==> config.mk <==
export PLATFORM = ihp-sg13g2
export DESIGN_NAME = clk_div_rst_gen
export DESIGN_NICKNAME = d
export VERILOG_FILES = /design/src/rtl/clk_div_rst_gen.sv
export SDC_FILE = /design/constraint.sdc
export NUM_CORES = 1
export LEC_CHECK = 0
export BUFFER_PORTS_ARGS = -buffer_cell sg13g2_buf_4
export CORE_MARGIN = 22
export CORE_UTILIZATION = 40
export DETAILED_ROUTE_END_ITERATION = 16
export PLACE_DENSITY_LB_ADDON = 0.05
export SYNTH_ARGS = -nofsm -noshare
export SYNTH_HDL_FRONTEND = slang
export SYNTH_SLANG_ARGS = --single-unit
==> constraint.sdc <==
create_clock -name CLK -period 2.6 [get_ports CLK]
set_input_delay 0 -clock CLK [delete_from_list [all_inputs] [get_ports CLK]]
set_output_delay 0 -clock CLK [all_outputs]
set_load 0.1 [all_outputs]
==> src/rtl/clk_div_rst_gen.sv <==
// rtl/clk_div_rst_gen.sv - staggered reset sequencer with per-channel programmable clock dividers
module clk_div_rst_gen #(
    parameter int CH_NUM   = 4,
    parameter int DIV_W    = 8,
    parameter int DIV_INIT = 1,
    parameter int RST_DLY  = 20,
    parameter int STG_DLY  = 4
) (
    input  logic                    CLK,
    input  logic                    RST,
    input  logic                    EN,
    input  logic [CH_NUM*DIV_W-1:0] DIV_CFG,
    input  logic                    CFG_LD,
    output logic [CH_NUM-1:0]       CLK_EN_O,
    output logic [CH_NUM-1:0]       CLK_DIV_O,
    output logic [CH_NUM-1:0]       RSTN_O,
    output logic                    READY
);

    localparam int DLY_MAX = (RST_DLY > STG_DLY) ? RST_DLY : STG_DLY;
    localparam int CNT_W   = $clog2(DLY_MAX + 1);
    localparam logic [CNT_W-1:0] HOLD_LAST = CNT_W'(RST_DLY - 1);
    localparam logic [CNT_W-1:0] STG_LAST  = CNT_W'(STG_DLY - 1);

    typedef enum logic [1:0] {
        IDLE    = 2'd0,
        HOLD    = 2'd1,
        STAGGER = 2'd2,
        RUN     = 2'd3
    } state_t;

    state_t             state;
    logic [CNT_W-1:0]   dly_cnt;
    logic [CH_NUM-1:0]  rstn_nxt;
    logic [DIV_W-1:0]   shadow [CH_NUM];
    logic [DIV_W-1:0]   cnt    [CH_NUM];

    // Next release pattern; its top bit set means this release is the last one.
    assign rstn_nxt = (RSTN_O << 1) | CH_NUM'(1);

    always_ff @(posedge CLK or posedge RST) begin
        if (RST) begin
            state   <= IDLE;
            dly_cnt <= '0;
            RSTN_O  <= '0;
            READY   <= 1'b0;
        end else if (!EN) begin
            state   <= IDLE;
            dly_cnt <= '0;
            RSTN_O  <= '0;
            READY   <= 1'b0;
        end else begin
            case (state)
                IDLE: begin
                    state   <= HOLD;
                    dly_cnt <= '0;
                end
                HOLD: begin
                    if (dly_cnt == HOLD_LAST) begin
                        dly_cnt <= '0;
                        RSTN_O  <= rstn_nxt;
                        READY   <= rstn_nxt[CH_NUM-1];
                        state   <= rstn_nxt[CH_NUM-1] ? RUN : STAGGER;
                    end else begin
                        dly_cnt <= dly_cnt + 1'b1;
                    end
                end
                STAGGER: begin
                    if (dly_cnt == STG_LAST) begin
                        dly_cnt <= '0;
                        RSTN_O  <= rstn_nxt;
                        if (rstn_nxt[CH_NUM-1]) begin
                            READY <= 1'b1;
                            state <= RUN;
                        end
                    end else begin
                        dly_cnt <= dly_cnt + 1'b1;
                    end
                end
                RUN: begin
                    READY <= 1'b1;
                end
                default: begin
                    state <= IDLE;
                end
            endcase
        end
    end

    // A load re-phases every channel and takes priority over a coincident tick.
    always_ff @(posedge CLK or posedge RST) begin
        if (RST) begin
            for (int i = 0; i < CH_NUM; i++) begin
                shadow[i]    <= DIV_W'(DIV_INIT);
                cnt[i]       <= '0;
                CLK_EN_O[i]  <= 1'b0;
                CLK_DIV_O[i] <= 1'b0;
            end
        end else begin
            for (int i = 0; i < CH_NUM; i++) begin
                if (CFG_LD) begin
                    shadow[i] <= DIV_CFG[i*DIV_W +: DIV_W];
                end
                if (!EN || state == IDLE || CFG_LD) begin
                    cnt[i]       <= '0;
                    CLK_EN_O[i]  <= 1'b0;
                    CLK_DIV_O[i] <= 1'b0;
                end else if (cnt[i] == shadow[i]) begin
                    cnt[i]       <= '0;
                    CLK_EN_O[i]  <= 1'b1;
                    CLK_DIV_O[i] <= ~CLK_DIV_O[i];
                end else begin
                    cnt[i]       <= cnt[i] + 1'b1;
                    CLK_EN_O[i]  <= 1'b0;
                end
            end
        end
    end

endmodule

Word level (Yosys, flattened, before mapping):

Cells that the tools add are included.

* mux-type cells: 43
* equality and inequality tests: 15
* reduce and logical (&&, ||, !) cells: 11
* add/subtract/negate cells: 5
* bitwise operators: 4

Operators by type and width (count)
* 2-to-1 mux 8 bit: 8
* adder 8 x 1 -> 8 bit, second input constant: 4
* == test 8 bit: 4
* 2-to-1 mux 1 bit: 21
* 2-to-1 mux 5 bit: 3
* case mux 5 bit (3 select lines): 1
* 2-to-1 mux 4 bit: 3
* inequality test 3 bit, second input constant: 3
* 2-to-1 mux 2 bit: 4
* inequality test 4 x 1 -> 1 bit, second input constant: 2
* case mux 4 bit (2 select lines): 1
* AND reduction 4 bit: 2
* nonzero test 2 bit: 4
* case mux 2 bit (3 select lines): 1
* adder 5 x 1 -> 5 bit, second input constant: 1
* == test 5 x 2 -> 1 bit, second input constant: 1
* == test 5 bit, second input constant: 1
* == test 2 bit, second input constant: 2
* NOT 1 bit: 4
* inequality test 3 x 1 -> 1 bit, second input constant: 1
* case mux 1 bit (3 select lines): 1
* AND reduction 3 bit: 1
* == test 2 x 1 -> 1 bit, second input constant: 1
* zero test 2 bit: 1
* other kinds (2): 3

* input port bits: 36
* logic and storage cells: 95
* output and inout port bits: 13
* register bits after elaboration: 84

Longest topological paths before layout:

Gate-level depths: netlist of the first run.

* depth after elaboration: 4
* gate-level depth with buffers: 5
* gate-level depth less buffers: 4

Worst setup path after synthesis of the first run:

No wires, ideal clock.

* path kind: register to register
* start: reg READY (netlist name)
* end: reg READY
* path buffers: 0
* setup slack: 1.669 ns
* cell stages (with the launch flop): 4
* arrival: 0.792 ns
* period minus slack after synthesis: 0.931 ns
* path through: dfrbpq_1 > or2_1 > o21ai_1 > a221oi_1

RTL lines
* end signal: assignment: RTL line 62 `READY <= rstn_nxt[CH_NUM-1];`
* end: declaration: RTL line 17 `output logic READY`

Final worst setup path of the first run:

* start: reg cnt[8] (netlist bit)
* end: reg cnt[15] (netlist bit)

* word-level cells in the longest chain between the ends: 3
* elaborated cells between the ends (all ways): 4
* those cells by class: add/sub (1); eq/ne (1); mux (2)

Ends and longest elaborated chain
* start: declaration: RTL line 36 `logic [DIV_W-1:0] cnt [CH_NUM];`
* start signal: indexed assignment: RTL line 113 `cnt[i] <= cnt[i] + 1'b1;`
* adder 8 x 1 -> 8 bit or == test 8 bit (tied branches): RTL line 113, 108
* 2-to-1 mux 8 bit (*): RTL line 108 `end else if (cnt[i] == shadow[i]) begin`
* 2-to-1 mux 8 bit (*): RTL line 104 `if (!EN || state == IDLE || CFG_LD) begin`

Mark *: on every way between the ends. The rest lies on a longest branch, timed or not.
A chain may end at the register's enable or synchronous reset.

==> summary.md, run 1 <==
| Metric | Value |
|---|---|
| Status | `finished with violations` |
| Violated checks | `max-fanout violations` |
| Ys Warns | `1` |
| RSZ-0062 raised after global routing | `false` |
| Via-to-Cell Ratio | `5.805` |
| Post-synthesis mux area share | `7.444%` |
| Number of synthesized register bits | `84` |
| Part of the Yosys area used for sequential elements | `58.21%` |
| Count leader, synth | `dfrbpq_1` |
| Largest family of logic cells by synthesized area | `simple AND/OR/NAND/NOR gates` |
| Reg2Reg Launch Point | `cnt[8]` |
| Total I/O pin count | `49` |
| Max-fanout violation count | `1` |
| Total track usage | `5.300%` |
| Least-Margin Pin Slew | `0.4251 ns` |
| VDD IR max | `3.542 mV` |
| P_leak | `0.5738 uW` |
| Clock transition at path regs | `0.03 ns` |
| Post-synth top flop | `dfrbpq_1` |
| Post-synthesis compound-gate area fraction | `5.287%` |
| Die H | `176.9 um` |
| Area growth, synth to finish | `25.64%` |
| Post-synth cell types | `27` |
| Post-synthesis cell count | `348` |
| Initial core utilization | `41.52%` |
| Maxcap violations | `0` |
| Yosys top cell by area | `dfrbpq_1` |
| First DRT Iteration DRCs | `100` |
| CP Launch Type | `flip-flop` |
| Antenna cells | `0` |
| Syn Nets | `384` |
| Root buf cell | `buf_4` |
| Post-Syn Area | `0.007069 mm2` |
| I/O Buffers | `48` |
| CTS H-tree depth | `4` |
| Worst setup margin | `1.319 ns` |
| Slew HR | `83.04%` |
| Final WL | `11440 um` |
| Die X | `176.9 um` |
| CP required | `2.80 ns` |
| PD cells | `316.1 mW/mm2` |
| Hold WC Path Type | `input pin to asynchronous set/reset pin` |
| # Taps | `0` |
| Pre-CTS setup slack | `1.311 ns` |
| Worst-path maximum fanout | `8` |
| R2r endpoint | `cnt[15]` |
| Max-slew violations | `0` |
| Vias in the first global route | `3053` |
| Maximum buffer depth of the clock tree | `2` |
| Worst-Skew Late Latency | `0.33 ns` |
| Final global-route overflow total | `0` |
| Die ar. | `0.03131 mm2` |
| Critical path's slowest cell | `o21ai_1` |
| Drt wl/cell | `24.23 um` |
| Clock Skew | `0.003578 ns` |
| Final setup viols | `0` |
| Fin Hold WS | `0.007007 ns` |
| Synth top area cells | `dfrbpq_1 58%, mux2_1 7.4%, xnor2_1 7.4%, xor2_1 5.1%, nor2_1 4.8%` |
| Layout fillers | `919` |
| CP cell instances | `xor2_1, nand4_1, o21ai_1, nor2_1` |
| Final min period | `1.281 ns` |
| Final core utilization | `52.16%` |
| Drt pass-1 iters | `4` |
| Row count | `34` |
| Arrival time worst endpoint | `1.48 ns` |
| Final hold violations | `0` |
| Core Region | `0.01703 mm2` |
| Non-Filler Instances | `472` |
| Nets | `498` |
| CTS tree | `done` |
| Routed Antenna Nets | `0` |
| Worst path max stage delay | `0.39 ns` |
| Hpwl dp | `8391 um` |
| Peak Freq | `780.4 MHz` |
| Clock tree sinks | `84` |
| Largest net degree at the start of global routing | `17` |
| Post-Syn Area per Cell | `20.31 um2` |
| Setup tns final | `0 ns` |
| First-pass GRT wire length | `18940 um` |
| Placed Cells | `405` |
| Top-area cell type share of the netlist area | `58.21%` |
| Via count | `2740` |
| Initial antenna violation count | `0` |
| Worst-case reg-to-reg path depth | `4` |
| Num CTS Buffers | `17` |
| Share of cells above drive strength 1 | `14.19%` |
| Tcrit/Tclk final | `49.29%` |
| CP endpoint kind | `flip-flop` |
| Most frequent cells after synthesis | `84 x dfrbpq_1, 47 x nor2_1, 36 x xnor2_1` |
| Simple-gate portion of the synthesized area | `14.55%` |
| Register-to-register setup slack | `1.32 ns` |
| Gpl congestion | `0.5047` |
| Worst Path Class, Setup | `flip-flop to flip-flop` |
| DRC viols | `0` |
| XOR/XNOR share of the synthesized area | `12.53%` |
-- layer usage --
layer | vias up | routed length [um] | track usage [%] | part of all wire [%]
Metal3 | 9 | 5306 | 8.852 | 46
Metal4 | 0 | 49 | 0 | 0.43
Metal1 | 1496 | - | - | -
Metal5 | - | 0 | 0 | 0
Metal2 | 1235 | 6079 | 12.79 | 53
-- worst max-delay path by stage --
| stage | start | endpoint |
|---|---|---|
| global route | cnt[4] | cnt[5] |
| CTS | cnt[8] | cnt[10] |
| floorplan | RST | CLK_DIV_O[0] |
| global placement | cnt[8] | cnt[15] |
| finish | cnt[8] | cnt[15] |
| detailed placement | cnt[8] | cnt[14] |
-- cell families after synthesis --
family                    after synthesis
buffers and inverters                  17
and+or+nand+nor                       117
muxes                                  29
AOI/OAI and AO/OA                      40
DFF                                    84
xor gates and xnor gates               61
-- sequential cells by signal, summed over array words and instances, names as in the netlist --
name	count
CLK_DIV_O	4
CLK_EN_O	4
READY	1
RSTN_O	4
cnt	32
dly_cnt	5
shadow	32
state	2
-- where the power goes --
part | internal (uW) | switching (uW)
Combinational | 113 | 65.5
Clock | 477 | 331
Sequential | 1790 | 26.3
-- per-stage QoR --
| stage | total power (uW) | cell area [um2] |
|---|---|---|
| after CTS | 2834 | 8881 |
| after floorplan | 1924 | 7069 |
| final | 2807 | 8881 |
| after global placement | 1978 | 7804 |
| after detailed placement | 1979 | 7804 |
| after global routing | 2898 | 8881 |
-- layout make-up --
cell class / count / area, um2 / area share [%]
multi-input combinational: 247 / 2814 / 31.69
sequential: 84 / 4115 / 46.33
clock buffer: 17 / 391.9 / 4.413
timing repair buffer: 106 / 1462 / 16.47
inverter: 6 / 32.66 / 0.3677
clock inverter: 12 / 65.32 / 0.7354
-- what timing repair did --
action	CTS	global route
gates resized for setup	0	0
setup buffers	0	0
endpoints found under the hold margin	44	0
hold buffers	38	0
-- placed cells by master, fill, tap and decap left out, types with 2 or more instances in the layout --
master / n
xnor2_1: 36
and2_1: 3
nand4_1: 13
buf_1: 20
nand3_1: 11
mux2_1: 29
inv_1: 18
buf_4: 49
nor2_1: 47
buf_8: 16
o21ai_1: 23
nor4_1: 2
and4_1: 4
a21oi_1: 15
or2_1: 3
dfrbpq_1: 84
xor2_1: 25
or4_1: 4
nand2_1: 18
nor3_1: 6
dlygate4sd3_1: 38
a221oi_1: 2
-- critical path: cells and delay by family, from the launching register on --
kind             cells  cell delay, ns
flip-flops           1            0.25
AND/OR/NAND/NOR      2            0.35
AO/OA/AOI/OAI        1            0.39
XOR/XNOR             1            0.16
No activity file was read; power rests on OpenSTA's default activity.
==> run 2, diff against run 1 <==
Settings changed: ABC_AREA set to 1.
Clock period 2.6 ns to 1.3 ns, I/O delays scaled along.
==> run 2 against run 1 <==
Effect of this change:
- the flow still finishes with violations (max-fanout violations)
- non-clock buffer count up 9
- routed wire length up 4.1%
- synthesized cell count is 14% higher
- final area grew 2.5%
- clock-buffer cell count stayed put
- hold slack better by 0.018 ns
- clock power grew 100%
- core utilization shrank 0.59 points
- sequential share of layout area shrank 1.1 points
- global-route usage is 0.25 points higher
- cell count is 14% higher
- largest power group unchanged
- highest routed layer unchanged
==> summary.md, run 2 <==
| Metric | Value |
|---|---|
| Layout fillers | `987` |
| Num CTS Buffers | `17` |
| VDD IR max | `6.682 mV` |
| Peak Freq | `871.8 MHz` |
| Row count | `35` |
| # Taps | `0` |
| Least-Margin Pin Slew | `0.2500 ns` |
| DRC viols | `0` |
| Die H | `177.9 um` |
| Post-Syn Area per Cell | `18.01 um2` |
| Worst-Skew Late Latency | `0.33 ns` |
| P_leak | `0.5955 uW` |
| Worst-case reg-to-reg path depth | `7` |
| CP endpoint kind | `flip-flop` |
| Final setup viols | `0` |
| Post-synth top flop | `dfrbpq_1` |
| R2r endpoint | `state[0]` |
| Number of synthesized register bits | `84` |
| Area growth, synth to finish | `27.01%` |
| Register-to-register setup slack | `0.15 ns` |
| PD cells | `705.8 mW/mm2` |
| Total I/O pin count | `49` |
| Initial antenna violation count | `0` |
| Status | `finished with violations` |
| Max-fanout violation count | `1` |
| Cts repair resizes | `0` |
| Setup tns final | `0 ns` |
| Drt wl/cell | `22.16 um` |
| Clock tree sinks | `84` |
| Hold WC Path Type | `input pin to flip-flop` |
| Max-slew violations | `0` |
| CP required | `1.52 ns` |
| Arrival time worst endpoint | `1.36 ns` |
| Slew HR | `90.03%` |
| Yosys top cell by area | `dfrbpq_1` |
| Final WL | `11900 um` |
| Post-synth cell types | `22` |
| Worst Path Class, Setup | `flip-flop to flip-flop` |
| First DRT Iteration DRCs | `82` |
| Syn Nets | `434` |
| Largest net degree at the start of global routing | `17` |
| Die ar. | `0.03164 mm2` |
| Maxcap violations | `0` |
| Part of the Yosys area used for sequential elements | `57.40%` |
| RSZ-0062 raised after global routing | `false` |
| Maximum buffer depth of the clock tree | `2` |
| Worst-path maximum fanout | `7` |
| Via count | `2912` |
| Via-to-Cell Ratio | `5.423` |
| Biggest regs | `cnt x32, shadow x32, dly_cnt x5` |
| Total track usage | `5.548%` |
| Vias in the first global route | `3229` |
| Hold path start | `CFG_LD` |
| Final instance area | `0.009105 mm2` |
| Post-Syn Area | `0.007169 mm2` |
| CP Launch Type | `flip-flop` |
| Post-synthesis cell count | `398` |
| Final hold violations | `0` |
| Ys Warns | `1` |
| Final min period | `1.147 ns` |
| Clock Skew | `0.004964 ns` |
| Drt pass-1 iters | `4` |
| Share of cells above drive strength 1 | `15.64%` |
| Final global-route overflow total | `0` |
| Top-area cell type share of the netlist area | `57.40%` |
| I/O Buffers | `48` |
| Count leader, synth | `dfrbpq_1` |
| Most frequent cells after synthesis | `84 x dfrbpq_1, 64 x nand2_1, 45 x nor2_1` |
| Nets | `563` |
| CTS tree | `done` |
| Most common cell after layout, fill and taps aside | `dfrbpq_1` |
| Root buf cell | `buf_4` |
| Die X | `177.9 um` |
| Reg2Reg Launch Point | `state[0]` |
| Routed Antenna Nets | `0` |
| Clock transition at path regs | `0.04 ns` |
| Antenna cells | `0` |
| First-pass GRT wire length | `19890 um` |
| Initial core utilization | `40.61%` |
| Most frequent cells in the layout | `84 x dfrbpq_1, 64 x nand2_1, 49 x buf_4` |
| Synth top area cells | `dfrbpq_1 57%, mux2_1 7.1%, xnor2_1 6.9%, nand2_1 6.5%, nor2_1 4.6%` |
| CTS H-tree depth | `4` |
| Hold Path Stages | `4` |
| Tcrit/Tclk final | `88.23%` |
| Gpl congestion | `0.4889` |
| Post-DP Area | `0.008043 mm2` |
| Violated checks | `max-fanout violations` |
| Min-Delay Endpoint | `CLK_DIV_O[0]` |
| Core Region | `0.01765 mm2` |
| Hpwl dp | `9026 um` |
-- run 2: worst max-delay path, cell delays in order, from the launching register on --
cell	delay [ns]
dfrbpq_1	0.23
xnor2_1	0.14
nor2_2	0.15
nand3_1	0.21
buf_2	0.16
nand2_1	0.05
nand2_1	0.05
nand2_1	0.04
-- run 2: where the power goes --
group          total, uW  switching [uW]  internal (uW)
logic                903             502            401
registers           3880             130           3750
clock network       1640             684            955
total               6430            1320           5110
-- run 2: through the flow --
stage	hold slack, ns	setup WS, ns	total power, uW	utilization [%]	cells
floorplan	0.07659	0.3170	4491	-	398
global placement	0.1503	0.2276	4749	45.48	469
detailed placement	0.1503	0.1706	4756	45.56	471
finish	0.02487	0.1530	6426	51.57	537
CTS	0.02681	0.1569	6478	51.57	537
global route	0.03023	0.01913	6694	51.57	537
-- run 2: logic make-up after synthesis --
kind of cell | share of synthesized area, %
buf+inv | 3.797
flops | 57.40
simple gates | 21.11
mux | 7.087
compound gates | 2.911
xor+xnor | 7.694
-- run 2: how the worst max path moves through the flow --
stage	from	to	slack, ns	depth (start not counted)
finish	state[0]	state[0]	0.15	7
global route	state[0]	state[0]	0.02	7
CTS	state[0]	state[0]	0.16	7
detailed placement	state[0]	state[0]	0.17	7
global placement	state[0]	state[0]	0.23	7
floorplan	RSTN_O[2]	state[0]	0.32	5
-- run 2: timing repair --
item                       in CTS  in global routing
setup endpoints to repair       0                  0
setup buffers                   0                  0
hold endpoints to repair       43                  0
hold buffers                   37                  0
-- run 2: area by class of cell --
class	count	area (um2)	area share [%]
clock buffer	17	391.9	4.304
clock inverter	12	65.32	0.7174
inverter	38	214.1	2.352
multi-input combinational	271	2781	30.55
sequential	84	4115	45.20
timing repair buffer	115	1537	16.88
-- run 2: routing by layer --
metal	global-route usage (%)	routed length (um)	vias up	part of all wire, %
Metal4	0	70	0	0.59
Metal3	8.976	5302	14	45
Metal5	0	0	-	0
Metal1	-	-	1628	-
Metal2	13.77	6526	1270	55
